==> config.mk <==
export PLATFORM = asap7
export DESIGN_NAME = fetch_unit
export DESIGN_NICKNAME = d
export VERILOG_FILES = /design/src/rtl/riscv_pkg.sv /design/src/rtl/fetch_fifo.sv /design/src/rtl/fetch_unit.sv
export SDC_FILE = /design/constraint.sdc
export NUM_CORES = 1
export LEC_CHECK = 0
export BUFFER_PORTS_ARGS = -buffer_cell BUFx2_ASAP7_75t_R
export CORE_MARGIN = 1
export CORE_UTILIZATION = 55
export CORNER = BC
export CTS_BUF_LIST = BUFx2_ASAP7_75t_R
export DETAILED_ROUTE_END_ITERATION = 7
export PLACE_DENSITY = 0.77
export SLEW_MARGIN = 20
export SYNTH_ARGS = -nofsm -noshare
export SYNTH_HDL_FRONTEND = slang
export SYNTH_HIERARCHICAL = 1
export SYNTH_MINIMUM_KEEP_SIZE = 0
export SYNTH_SLANG_ARGS = --single-unit
==> constraint.sdc <==
# times in ps, capacitances in fF
create_clock -name clk -period 740 [get_ports clk]
set_input_delay 148 -clock clk [delete_from_list [all_inputs] [get_ports clk]]
set_output_delay 148 -clock clk [all_outputs]
set_load 2 [all_outputs]
==> src/rtl/riscv_pkg.sv <==
// Shared RISC-V datapath definitions.
// Holds the fetch-stage constants and the payload carried from fetch to decode.
package riscv_pkg;

  localparam int unsigned XLEN = 32;
  localparam logic [XLEN-1:0] NOP_INSTR = 32'h0000_0013;  // addi x0, x0, 0
  localparam logic [XLEN-1:0] PC_STEP   = 32'd4;

  // One fetched instruction together with the address it came from.
  typedef struct packed {
    logic [XLEN-1:0] pc;
    logic [XLEN-1:0] instr;
  } inst_entry_t;

endpackage

==> src/rtl/fetch_fifo.sv <==
// Prefetch FIFO between instruction memory and decode.
// Ports:
//   clk, rst        - clock, synchronous active-high reset
//   clr             - empties the FIFO (pointers and count to zero)
//   push, push_entry - write push_entry at the tail
//   pop             - advance the head
//   count           - number of valid entries (0..DEPTH)
//   head            - entry at the head pointer (meaningful when count != 0)
module fetch_fifo
  import riscv_pkg::*;
#(
  parameter int unsigned DEPTH = 2
) (
  input  logic                           clk,
  input  logic                           rst,
  input  logic                           clr,
  input  logic                           push,
  input  inst_entry_t                    push_entry,
  input  logic                           pop,
  output logic [$clog2(DEPTH):0]         count,
  output inst_entry_t                    head
);

  localparam int unsigned PW = $clog2(DEPTH);
  localparam int unsigned CW = PW + 1;

  inst_entry_t     mem [DEPTH];
  logic [PW-1:0]   head_ptr;
  logic [PW-1:0]   tail_ptr;
  logic [CW-1:0]   count_q;

  // Pointer and occupancy bookkeeping; DEPTH is a power of two so pointers wrap naturally.
  always_ff @(posedge clk) begin
    if (rst || clr) begin
      head_ptr <= '0;
      tail_ptr <= '0;
      count_q  <= '0;
    end else begin
      if (push) tail_ptr <= tail_ptr + PW'(1);
      if (pop)  head_ptr <= head_ptr + PW'(1);
      count_q <= count_q + CW'(push) - CW'(pop);
    end
  end

  // Storage needs no reset: only slots covered by count are ever presented.
  always_ff @(posedge clk) begin
    if (!rst && !clr && push) mem[tail_ptr] <= push_entry;
  end

  assign count = count_q;
  assign head  = mem[head_ptr];

endmodule

==> src/rtl/fetch_unit.sv <==
// Instruction-fetch stage: owns the PC, fetches from combinational imem,
// buffers {pc, instr} in a prefetch FIFO and hands them to decode.
// Ports:
//   clk, rst         - clock, synchronous active-high reset
//   imem_addr/rd     - instruction memory address (fetch_pc) and returned word
//   redirect_valid/pc - taken branch/jump from execute (highest priority)
//   id_valid/ready   - handshake with decode
//   id_instr/pc/pc_plus4 - head entry; NOP/0/0 when id_valid is low
//   misalign         - last redirect target had nonzero low bits
module fetch_unit
  import riscv_pkg::*;
#(
  parameter logic [31:0] RESET_PC = 32'h0000_0000,
  parameter int unsigned DEPTH    = 2
) (
  input  logic        clk,
  input  logic        rst,
  output logic [31:0] imem_addr,
  input  logic [31:0] imem_rd,
  input  logic        redirect_valid,
  input  logic [31:0] redirect_pc,
  output logic        id_valid,
  input  logic        id_ready,
  output logic [31:0] id_instr,
  output logic [31:0] id_pc,
  output logic [31:0] id_pc_plus4,
  output logic        misalign
);

  localparam int unsigned CW = $clog2(DEPTH) + 1;

  logic [XLEN-1:0] fetch_pc;
  logic            misalign_q;
  logic [CW-1:0]   count;
  inst_entry_t     head;
  inst_entry_t     push_entry;
  logic            push;
  logic            pop;

  // Push uses the pre-pop count, so a full FIFO never pushes even while draining.
  assign push       = !redirect_valid && (count < CW'(DEPTH));
  assign pop        = id_valid && id_ready;
  assign push_entry = '{pc: fetch_pc, instr: imem_rd};

  // PC and misalign state; redirect beats sequential advance.
  always_ff @(posedge clk) begin
    if (rst) begin
      fetch_pc   <= RESET_PC;
      misalign_q <= 1'b0;
    end else if (redirect_valid) begin
      fetch_pc   <= {redirect_pc[31:2], 2'b00};
      misalign_q <= |redirect_pc[1:0];
    end else if (push) begin
      fetch_pc   <= fetch_pc + PC_STEP;
    end
  end

  fetch_fifo #(.DEPTH(DEPTH)) u_fifo (
    .clk        (clk),
    .rst        (rst),
    .clr        (redirect_valid),
    .push       (push),
    .push_entry (push_entry),
    .pop        (pop),
    .count      (count),
    .head       (head)
  );

  // Decode-facing outputs come only from registered state.
  assign id_valid    = (count != '0);
  assign id_instr    = id_valid ? head.instr : NOP_INSTR;
  assign id_pc       = id_valid ? head.pc : '0;
  assign id_pc_plus4 = id_valid ? (head.pc + PC_STEP) : '0;
  assign imem_addr   = fetch_pc;
  assign misalign    = misalign_q;

endmodule

======== Word-level counts from Yosys, hierarchy flattened ========
Memories as Yosys holds them, arrays and structs flattened. A register that Yosys moved wholly into a read port is not among the register bits.
Cells that the tools add are included.
word-level totals
  latch bits .............................. 0
  memory bits (writable) .................. 128
  ROM bits ................................ 0
  memories ................................ 1
  word-level logic and storage cells ...... 34
  input bits .............................. 68
  output and inout bits ................... 130
  bits in registers ....................... 37
operators by class
  order comparisons ....................... 1
  multiply operators ...................... 0
  reduce and logical (&&, ||, !) cells .... 11
  add/subtract/negate cells ............... 6
  mux-type cells .......................... 9
  equality and inequality tests ........... 0
  bitwise operators ....................... 0
  divide/modulo/power cells ............... 0
  shift-type cells ........................ 0
memory list
  memory      words  width  rd ports  clocked after Yosys merged registers in  wr ports  line              source
  u_fifo.mem  2      64     1         1                                        1         fetch_fifo.sv:27  inst_entry_t mem [DEPTH];
operator list
  operator                                                         count
  32-bit two-way mux                                               5
  32-bit by 3-bit adder with 32-bit output, second input constant  2
  1-bit logical AND                                                4
  1-bit two-way mux                                                4
  2-bit nonzero test                                               2
  2-bit OR reduction                                               2
  1-bit adder, second input constant                               2
  2-bit by 1-bit adder with 2-bit output                           1
  1-bit zero test                                                  2
  2-bit < comparator, second input constant                        1
  2-bit by 1-bit subtractor with 2-bit output                      1
  1-bit logical OR                                                 1

======== Longest topological paths before layout ========
Gate-level depths: netlist of the first run.
  depth after elaboration ................. 5
  depth in mapped cells ................... 11
  gate-level depth less buffers ........... 8

======== Modules after synthesis ========
Netlist of the first run, hierarchy kept.
modules (own cells, without submodules)
  module      cells each  seq. area each (sq um)  area an instance (sq um)  instances
  fetch_fifo  644         38.783                  84.564                    1
  fetch_unit  481         9.040                   50.578                    1

======== Worst setup path after synthesis of the first run ========
Ideal clock, no wire load.
  path kind ............................... register to output
  start ................................... reg (tool-made name)
  end ..................................... out id_pc_plus4[24]
  arrival time ............................ 256.4 ps
  data required time ...................... 592.0 ps
  cell stages (with the launch flop) ...... 12
  slack ................................... 335.6 ps
  path through ............................ DFFHQNx1 -> BUFx2 -> BUFx2 -> NAND2x1 -> OA21x2 -> BUFx2 -> AND4x1 -> BUFx2 -> AND4x1 -> BUFx3 -> AND4x1 -> AO21x1
RTL lines
  what       line              source
  to (decl)  fetch_unit.sv:26  output logic [31:0] id_pc_plus4,

======== Worst setup path after layout of the first run ========
  start ................................... reg u_fifo.count_q[1], in the netlist u_fifo/count[1]
  end ..................................... out id_pc_plus4[9]
between the ends
  longest elaborated chain between the ends .. 2
ends and longest elaborated chain
  what                    line              source
  from (decl)             fetch_fifo.sv:30  logic [CW-1:0] count_q;
  from (signal assigned)  fetch_fifo.sv:41  count_q <= count_q + CW'(push) - CW'(pop);
  2-bit nonzero test      fetch_unit.sv:70  assign id_valid = (count != '0);
  32-bit two-way mux      fetch_unit.sv:73  assign id_pc_plus4 = id_valid ? (head.pc + PC_STEP) : '0;
No other way between the ends.

==> out/metrics.csv, run 1 <==
metric,value,unit
status,completed,
Clock Skew,7.560,ps
Chip Width,17.68,µm
Final #Nets,1337,
VDD IR max,2440,µV
Worst Hold Class,reg -> reg,
Slowest Stage Delay on Critical Path,88,ps
Syn. warnings,33,
TritonCTS Buffers,17,
Synth-to-Final Area Change,10.81,%
Max Slew Vio Count,0,
number of global-route vias before repair,8812,
WL per Instance,2.028,µm
R2R cell count,8,
Std-Cell Rows,57,
complex-gate fraction of the synthesized area,0.2050,
CP Data Arrival Time,451,ps
#FFs+latches synth,164,
global-route wire length before repair,4408,µm
Remaining DRCs,0,
CP bufs+invs,4,
ant diodes,0,
Leakage,0.09364,µW
post-synthesis instance area,135.1,µm²
"Async S/R FF share, synth",0,
post-synthesis simple-gate area fraction,0.3129,
max-cap violations,0,
achievable frequency,1.670,GHz
die height,17.68,µm
ratio of final minimum period to clock period,0.8092,
XOR/XNOR Fraction of Synth Area,0.02147,
Synth cell types,41,
"Clk pin slew, worst setup/hold paths",34,ps
Starting Density,0.5627,
clk sink count,164,
Overflow after GRT,0,
Slew @ Worst Pin,190.0,ps
RSZ-0062 raised after global routing,false,
GRT Util Overall,0.1071,
largest net degree at the start of global routing,129,
IO buf count,195,
sequential-to-total area share from yosys stat,0.3539,
Post-Syn Area per Cell,0.1201,µm²
endpoints failing hold,0,
largest family of logic cells by synthesized area,simple AND/OR/NAND/NOR gates,
adder-cell share of the synthesized area,0,
Via density,6.953,
setup bufs post-CTS,0,
CP Launch Type,register,
# IOs,198,
number of stages on the worst setup path,7,
share of layout cells above drive strength 1,0.3729,
Worst-Skew Late Latency,65,ps
CTS tree,built,
routed wire length,2831,µm
CTS root buf,BUFx2,
Setup TNS,0,ps
CORE AREA,240.2,µm²
post_cts resized,0,
Worst slew margin,0.4062,
critical path capture point type,primary output,
Die Area,312.4,µm²
Max Buffers Root-to-Sink,2,
"area leader, netlist",DFFHQNx1,
crit path cell chain,INVx1 -> NOR2x1 -> INVx2 -> BUFx3 -> OA21x2 -> AND2x2 -> BUFx2,
critical path class,reg -> out,
worst hold path depth,2,
final setup violation count,0,
Syn Inst Count,1125,
Post-CTS Hold Buffers,0,
PwrDens,6647,nW/µm²
Final GP Congestion,0.5532,
worst-path maximum fanout,67,
Crit path max-delay family,buffers and inverters,
Initial DRC Count,244,
CP max-delay cell,INVx2,
Most used DFF post-synth,DFFHQNx1,
Final Critical Period,598.8,ps
DR pass1 iterations,4,
vias,9706,
Final Util,0.6235,
H-tree depth,4,
DP HPWL,2061,µm
Synth top area share,0.3539,
final antenna-violating net count,0,
WP data required,592,ps
largest cells by area after synthesis,"DFFHQNx1 35%, NOR2x1 9.1%, AO21x1 8.5%, AND2x2 6.4%, OA21x2 5.7%",
-- worst register-to-register path: stages (launching register included) --
cell and delay [ps]:
DFFHQNx1 39, INVx1 66, NOR2x1 74, INVx2 89, AND2x2 65, INVx1 8
OR3x1 24, AOI21x1 10, OA21x2 20
-- placed cells by master (no fill, tap or decap), drive strengths merged, types with 3 or more instances in the layout --
cell type | Yosys | final
DFFHQN | 164 | 164
NAND3 | 6 | 6
TIELO | 1 | 6
OR2 | 14 | 14
AO21 | 151 | 151
OA211 | 8 | 8
OR3 | 26 | 26
XOR2 | 5 | 5
AND2 | 99 | 99
AO32 | 16 | 16
OR5 | 9 | 9
AND3 | 33 | 33
INV | 121 | 131
BUF | 83 | 220
AO221 | 3 | 3
AND4 | 20 | 20
OA21 | 76 | 76
NOR3 | 4 | 4
AOI21 | 5 | 5
OAI21 | 13 | 13
AND5 | 6 | 6
NAND2 | 83 | 83
CKINVDC | 0 | 5
OR4 | 19 | 19
XNOR2 | 13 | 13
NOR2 | 141 | 141
-- synth_stat cells (all sizes together) (5+ instances only) --
cell type  count
AND2          99
AND3          33
AND4          20
AND5           6
AO21         151
AO32          16
AOI21          5
BUF           83
DFFHQN       164
INV          121
NAND2         83
NAND3          6
NOR2         141
OA21          76
OA211          8
OAI21         13
OR2           14
OR3           26
OR4           19
OR5            9
XNOR2         13
XOR2           5
-- power by group --
| group | leakage, µW | switching (µW) | internal, µW |
|---|---|---|---|
| sequential | 0.0256 | 57.4 | 447 |
| clock | 0.00193 | 141 | 49.9 |
| combinational | 0.0661 | 131 | 168 |
| total | 0.0936 | 330 | 666 |
-- worst paths after layout --
kind | start | to | slack [ps]
worst max-delay path | u_fifo/count[1] | id_pc_plus4[9] | 141
worst min-delay path | u_fifo/mem[1][53] | u_fifo/mem[1][53] | 51
worst max register to register | u_fifo/count[1] | u_fifo/count[1] | 341
worst min register to register | u_fifo/mem[1][53] | u_fifo/mem[1][53] | 51
-- flip-flops by register name (all words and copies together), names as in the netlist, named ones only --
name,cells
imem_addr,30
misalign,1
u_fifo/count,2
u_fifo/head_ptr,1
u_fifo/mem,128
u_fifo/tail_ptr,1
-- area by class of cell --
class                      instances  area [µm²]
clock inverter                    15       2.566
tap                              114       3.324
timing repair buffer             203       16.32
inverter                         121       5.307
sequential                       164       47.85
clock buffer                      17       1.239
fill                            1345       90.43
multi-input combinational        756       72.89
tie                                6      0.2624
-- metrics by stage --
stage                     setup WS [ps]  area [µm²]  hold WS, ps  cells  power, µW
after floorplan                   335.6       135.4        47.63   1130      770.8
after global placement            218.4       144.0        49.58   1358      812.6
after detailed placement          217.6       144.0        49.49   1358      815.2
after CTS                         142.0       147.8        51.32   1390      996.6
after global routing              123.1       149.8        52.37   1396       1025
final                             141.2       149.8        51.26   1396      995.5
-- kinds of logic (layout without fill, tap and decap cells) --
logic type      count (synthesis)  count (layout)
compound gates                278             278
xor+xnor                       18              18
buf+inv                       204             356
flops                         164             164
other cells                     1               6
simple gates                  460             460
-- per-layer routing --
metal / vias to the layer above / track usage / wire [µm]
M1: 3984 / - / -
M2: 5073 / 0.2493 / 1146
M3: 525 / 0.2149 / 1379
M4: 124 / 0.02818 / 214
M5: 0 / 0.02887 / 91
M6: 0 / 0 / 0
M7: - / 0 / 0
No activity file was read; power rests on OpenSTA's default activity.
==> run 2: changes to the inputs <==
- clock period: 740 -> 628 ps (I/O delays scaled with it)
==> run 2 against run 1 <==
  * Critical path depth up 1
  * Clock power up 4%
  * Largest cell class unchanged
  * Register-to-register slack worse by 64 ps
  * Global-route usage about the same
  * Flip-flop and latch count unchanged
  * Core utilization down 0.68 points
  * First-iteration DRC count down 11%
  * Final cell count unchanged
  * Highest routed layer unchanged
  * Total power up 15%
  * Non-clock buffer count up 1
==> out/metrics.csv, run 2 (synthesis results as in run 1) <==
metric,value,unit,change
Layout Cells excl Fill,1396,,unchanged
H-tree depth,4,,unchanged
CP Data Arrival Time,413,ps,-37 ps
Slowest Stage Delay on Critical Path,98,ps,+10 ps
WL per Instance,2.009,µm,-0.95%
worst-path maximum fanout,49,,-27%
worst hold path depth,2,,unchanged
# IOs,198,,unchanged
TritonCTS Buffers,17,,unchanged
Max Slew Vio Count,0,,unchanged
post-place setup slack,162.4,ps,-55.19 ps
reg2reg end,u_fifo/count[0],,
CTS root buf,BUFx2,,
Leakage,0.09205,µW,-1.7%
critical path class,reg -> out,,
Worst-Skew Late Latency,62,ps,-4 ps
largest net degree at the start of global routing,129,,unchanged
Overflow after GRT,0,,unchanged
Post-DP Area,144.3,µm²,+0.18%
clk sink count,164,,unchanged
ratio of final minimum period to clock period,0.8584,,
final setup violation count,0,,unchanged
crit path cell chain,BUFx3 -> NAND2x1 -> OA21x2 -> AND4x1 -> AND4x1 -> AND4x1 -> AO21x1 -> BUFx2,,
IO buf count,195,,unchanged
Inst Count DP,1361,,+0.22%
Die Area,312.4,µm²,unchanged
VDD IR max,2339,µV,-4.2%
Std-Cell Rows,57,,unchanged
Max Buffers Root-to-Sink,2,,unchanged
max-cap violations,0,,unchanged
GRT Util Overall,0.1066,,-0.0004883
Chip Width,17.68,µm,unchanged
Final #Nets,1338,,+0.075%
number of global-route vias before repair,8808,,-0.045%
final antenna-violating net count,0,,unchanged
Post-CTS Hold Buffers,0,,unchanged
post_cts resized,0,,unchanged
DR pass1 iterations,4,,unchanged
Worst Hold Launch,u_fifo/mem[1][62],,
r2r startpoint,u_fifo/count[1],,
DP HPWL,2060,µm,about the same
routed length on M2,1136,µm,-0.87%
routed wire length,2804,µm,-0.95%
Worst slew margin,0.4813,,+0.07513
Remaining DRCs,0,,unchanged
RSZ-0062 raised after global routing,false,,
"Clk pin slew, worst setup/hold paths",32,ps,-2 ps
Slew @ Worst Pin,166.0,ps,-24.04 ps
CORE AREA,240.2,µm²,unchanged
CP Launch Type,register,,
post-route setup slack,88.92,ps,-52.27 ps
cell mode on critical path,AND4x1,,
Final GP Congestion,0.5689,,+2.8%
max reg flops,128,,unchanged
Worst Hold Class,reg -> reg,,
M3 wire len,1321,µm,-4.2%
ant diodes,0,,unchanged
CP bufs+invs,2,,-2
critical path capture point type,primary output,,
PwrDens,7726,nW/µm²,+16%
global-route wire length before repair,4422,µm,+0.32%
Via density,6.988,,+0.50%
setup bufs post-CTS,0,,unchanged
endpoints failing hold,0,,unchanged
R2R cell count,8,,unchanged
status,completed,,
Final Critical Period,539.1,ps,
Initial DRC Count,216,,-11%
achievable frequency,1.855,GHz,
"commonest cells after routing, fill and taps aside","213 x BUFx2, 163 x DFFHQNx1, 140 x NOR2x1",,
WP data required,502,ps,-90 ps
share of layout cells above drive strength 1,0.3729,,unchanged
Starting Density,0.5627,,unchanged
post-route cell area,148.1,µm²,-1.1%
Synth-to-Final Area Change,9.602,%,
WHS Endpoint,u_fifo/mem[1][62],,
flop-to-flop setup slack,277,ps,-64 ps
Clock Skew,5.961,ps,-1.599 ps
Setup TNS,0,ps,unchanged
Crit path max-delay family,simple AND/OR/NAND/NOR gates,,
M4 wire len,246,µm,+15%
die height,17.68,µm,unchanged
number of stages on the worst setup path,8,,+1
"commonest non-fill, non-tap cell in the layout",BUFx2,,
CP max-delay cell,DFFHQNx3,,
CTS tree,built,,
Top reg by flops,u_fifo/mem,,
vias,9755,,+0.50%
-- run 2: cell count changes in the layout (fill, tap and decap cells not counted) --
| cell | previous run | this run |
|---|---|---|
| INVx2 | 2 | 5 |
| BUFx3 | 2 | 5 |
| INVx3 | 3 | 4 |
| BUFx16f | 6 | 4 |
| BUFx2 | 212 | 213 |
| CKINVDCx6p67 | 3 | 0 |
| INVx5 | 5 | 1 |
| CKINVDCx5p33 | 2 | 1 |
| INVx4 | 1 | 2 |
| INVx6 | 0 | 1 |
-- run 2: through the flow --
stage | utilization | power, µW | hold slack (ps)
3_3_place_gp | 0.6007 | 955.7 | 49.52
5_1_grt | 0.6167 | 1181 | 52.55
2_1_floorplan | - | 908.2 | 47.63
4_1_cts | 0.6114 | 1148 | 50.94
3_5_place_dp | 0.6007 | 958.4 | 49.46
6_report | 0.6167 | 1144 | 50.89
-- run 2: how the worst max path moves through the flow --
stage / start / to / slack [ps]
floorplan: register / id_pc_plus4[24] / 246
global placement: register / id_pc_plus4[20] / 162
detailed placement: register / id_pc_plus4[26] / 162
CTS: register / id_pc_plus4[20] / 90
global route: register / id_pc_plus4[20] / 74
finish: register / id_pc_plus4[20] / 89
-- run 2: worst reg2reg max path, stage by stage (launching register included) --
cell,delay (ps)
DFFHQNx1,39
INVx1,66
NOR2x1,73
INVx2,19
BUFx3,43
AND2x2,44
XNOR2x2,28
XNOR2x2,20
AND2x2,14
-- run 2: final cells by class --
cell class | instances | area, µm²
inverters | 121 | 5.307
tie cells | 6 | 0.2624
well taps | 114 | 3.324
fillers | 1377 | 92.06
clock inverters | 13 | 1.239
multi-input cells | 756 | 72.89
flip-flops and latches | 164 | 47.85
clock buffers | 18 | 1.312
repair buffers | 204 | 15.94
-- run 2: where the power goes --
part / total (µW) / switching (µW) / internal, µW
Sequential: 595 / 68.4 / 527
Combinational: 350 / 152 / 198
Clock: 199 / 148 / 51.2
-- run 2: layer usage --
metal | part of all wire | track usage | vias up
M7 | 0 | 0 | -
M6 | 0 | 0 | 0
M5 | 0.036 | 0.03065 | 0
M4 | 0.088 | 0.03335 | 133
M3 | 0.47 | 0.2086 | 580
M2 | 0.41 | 0.2478 | 5057
M1 | - | - | 3985
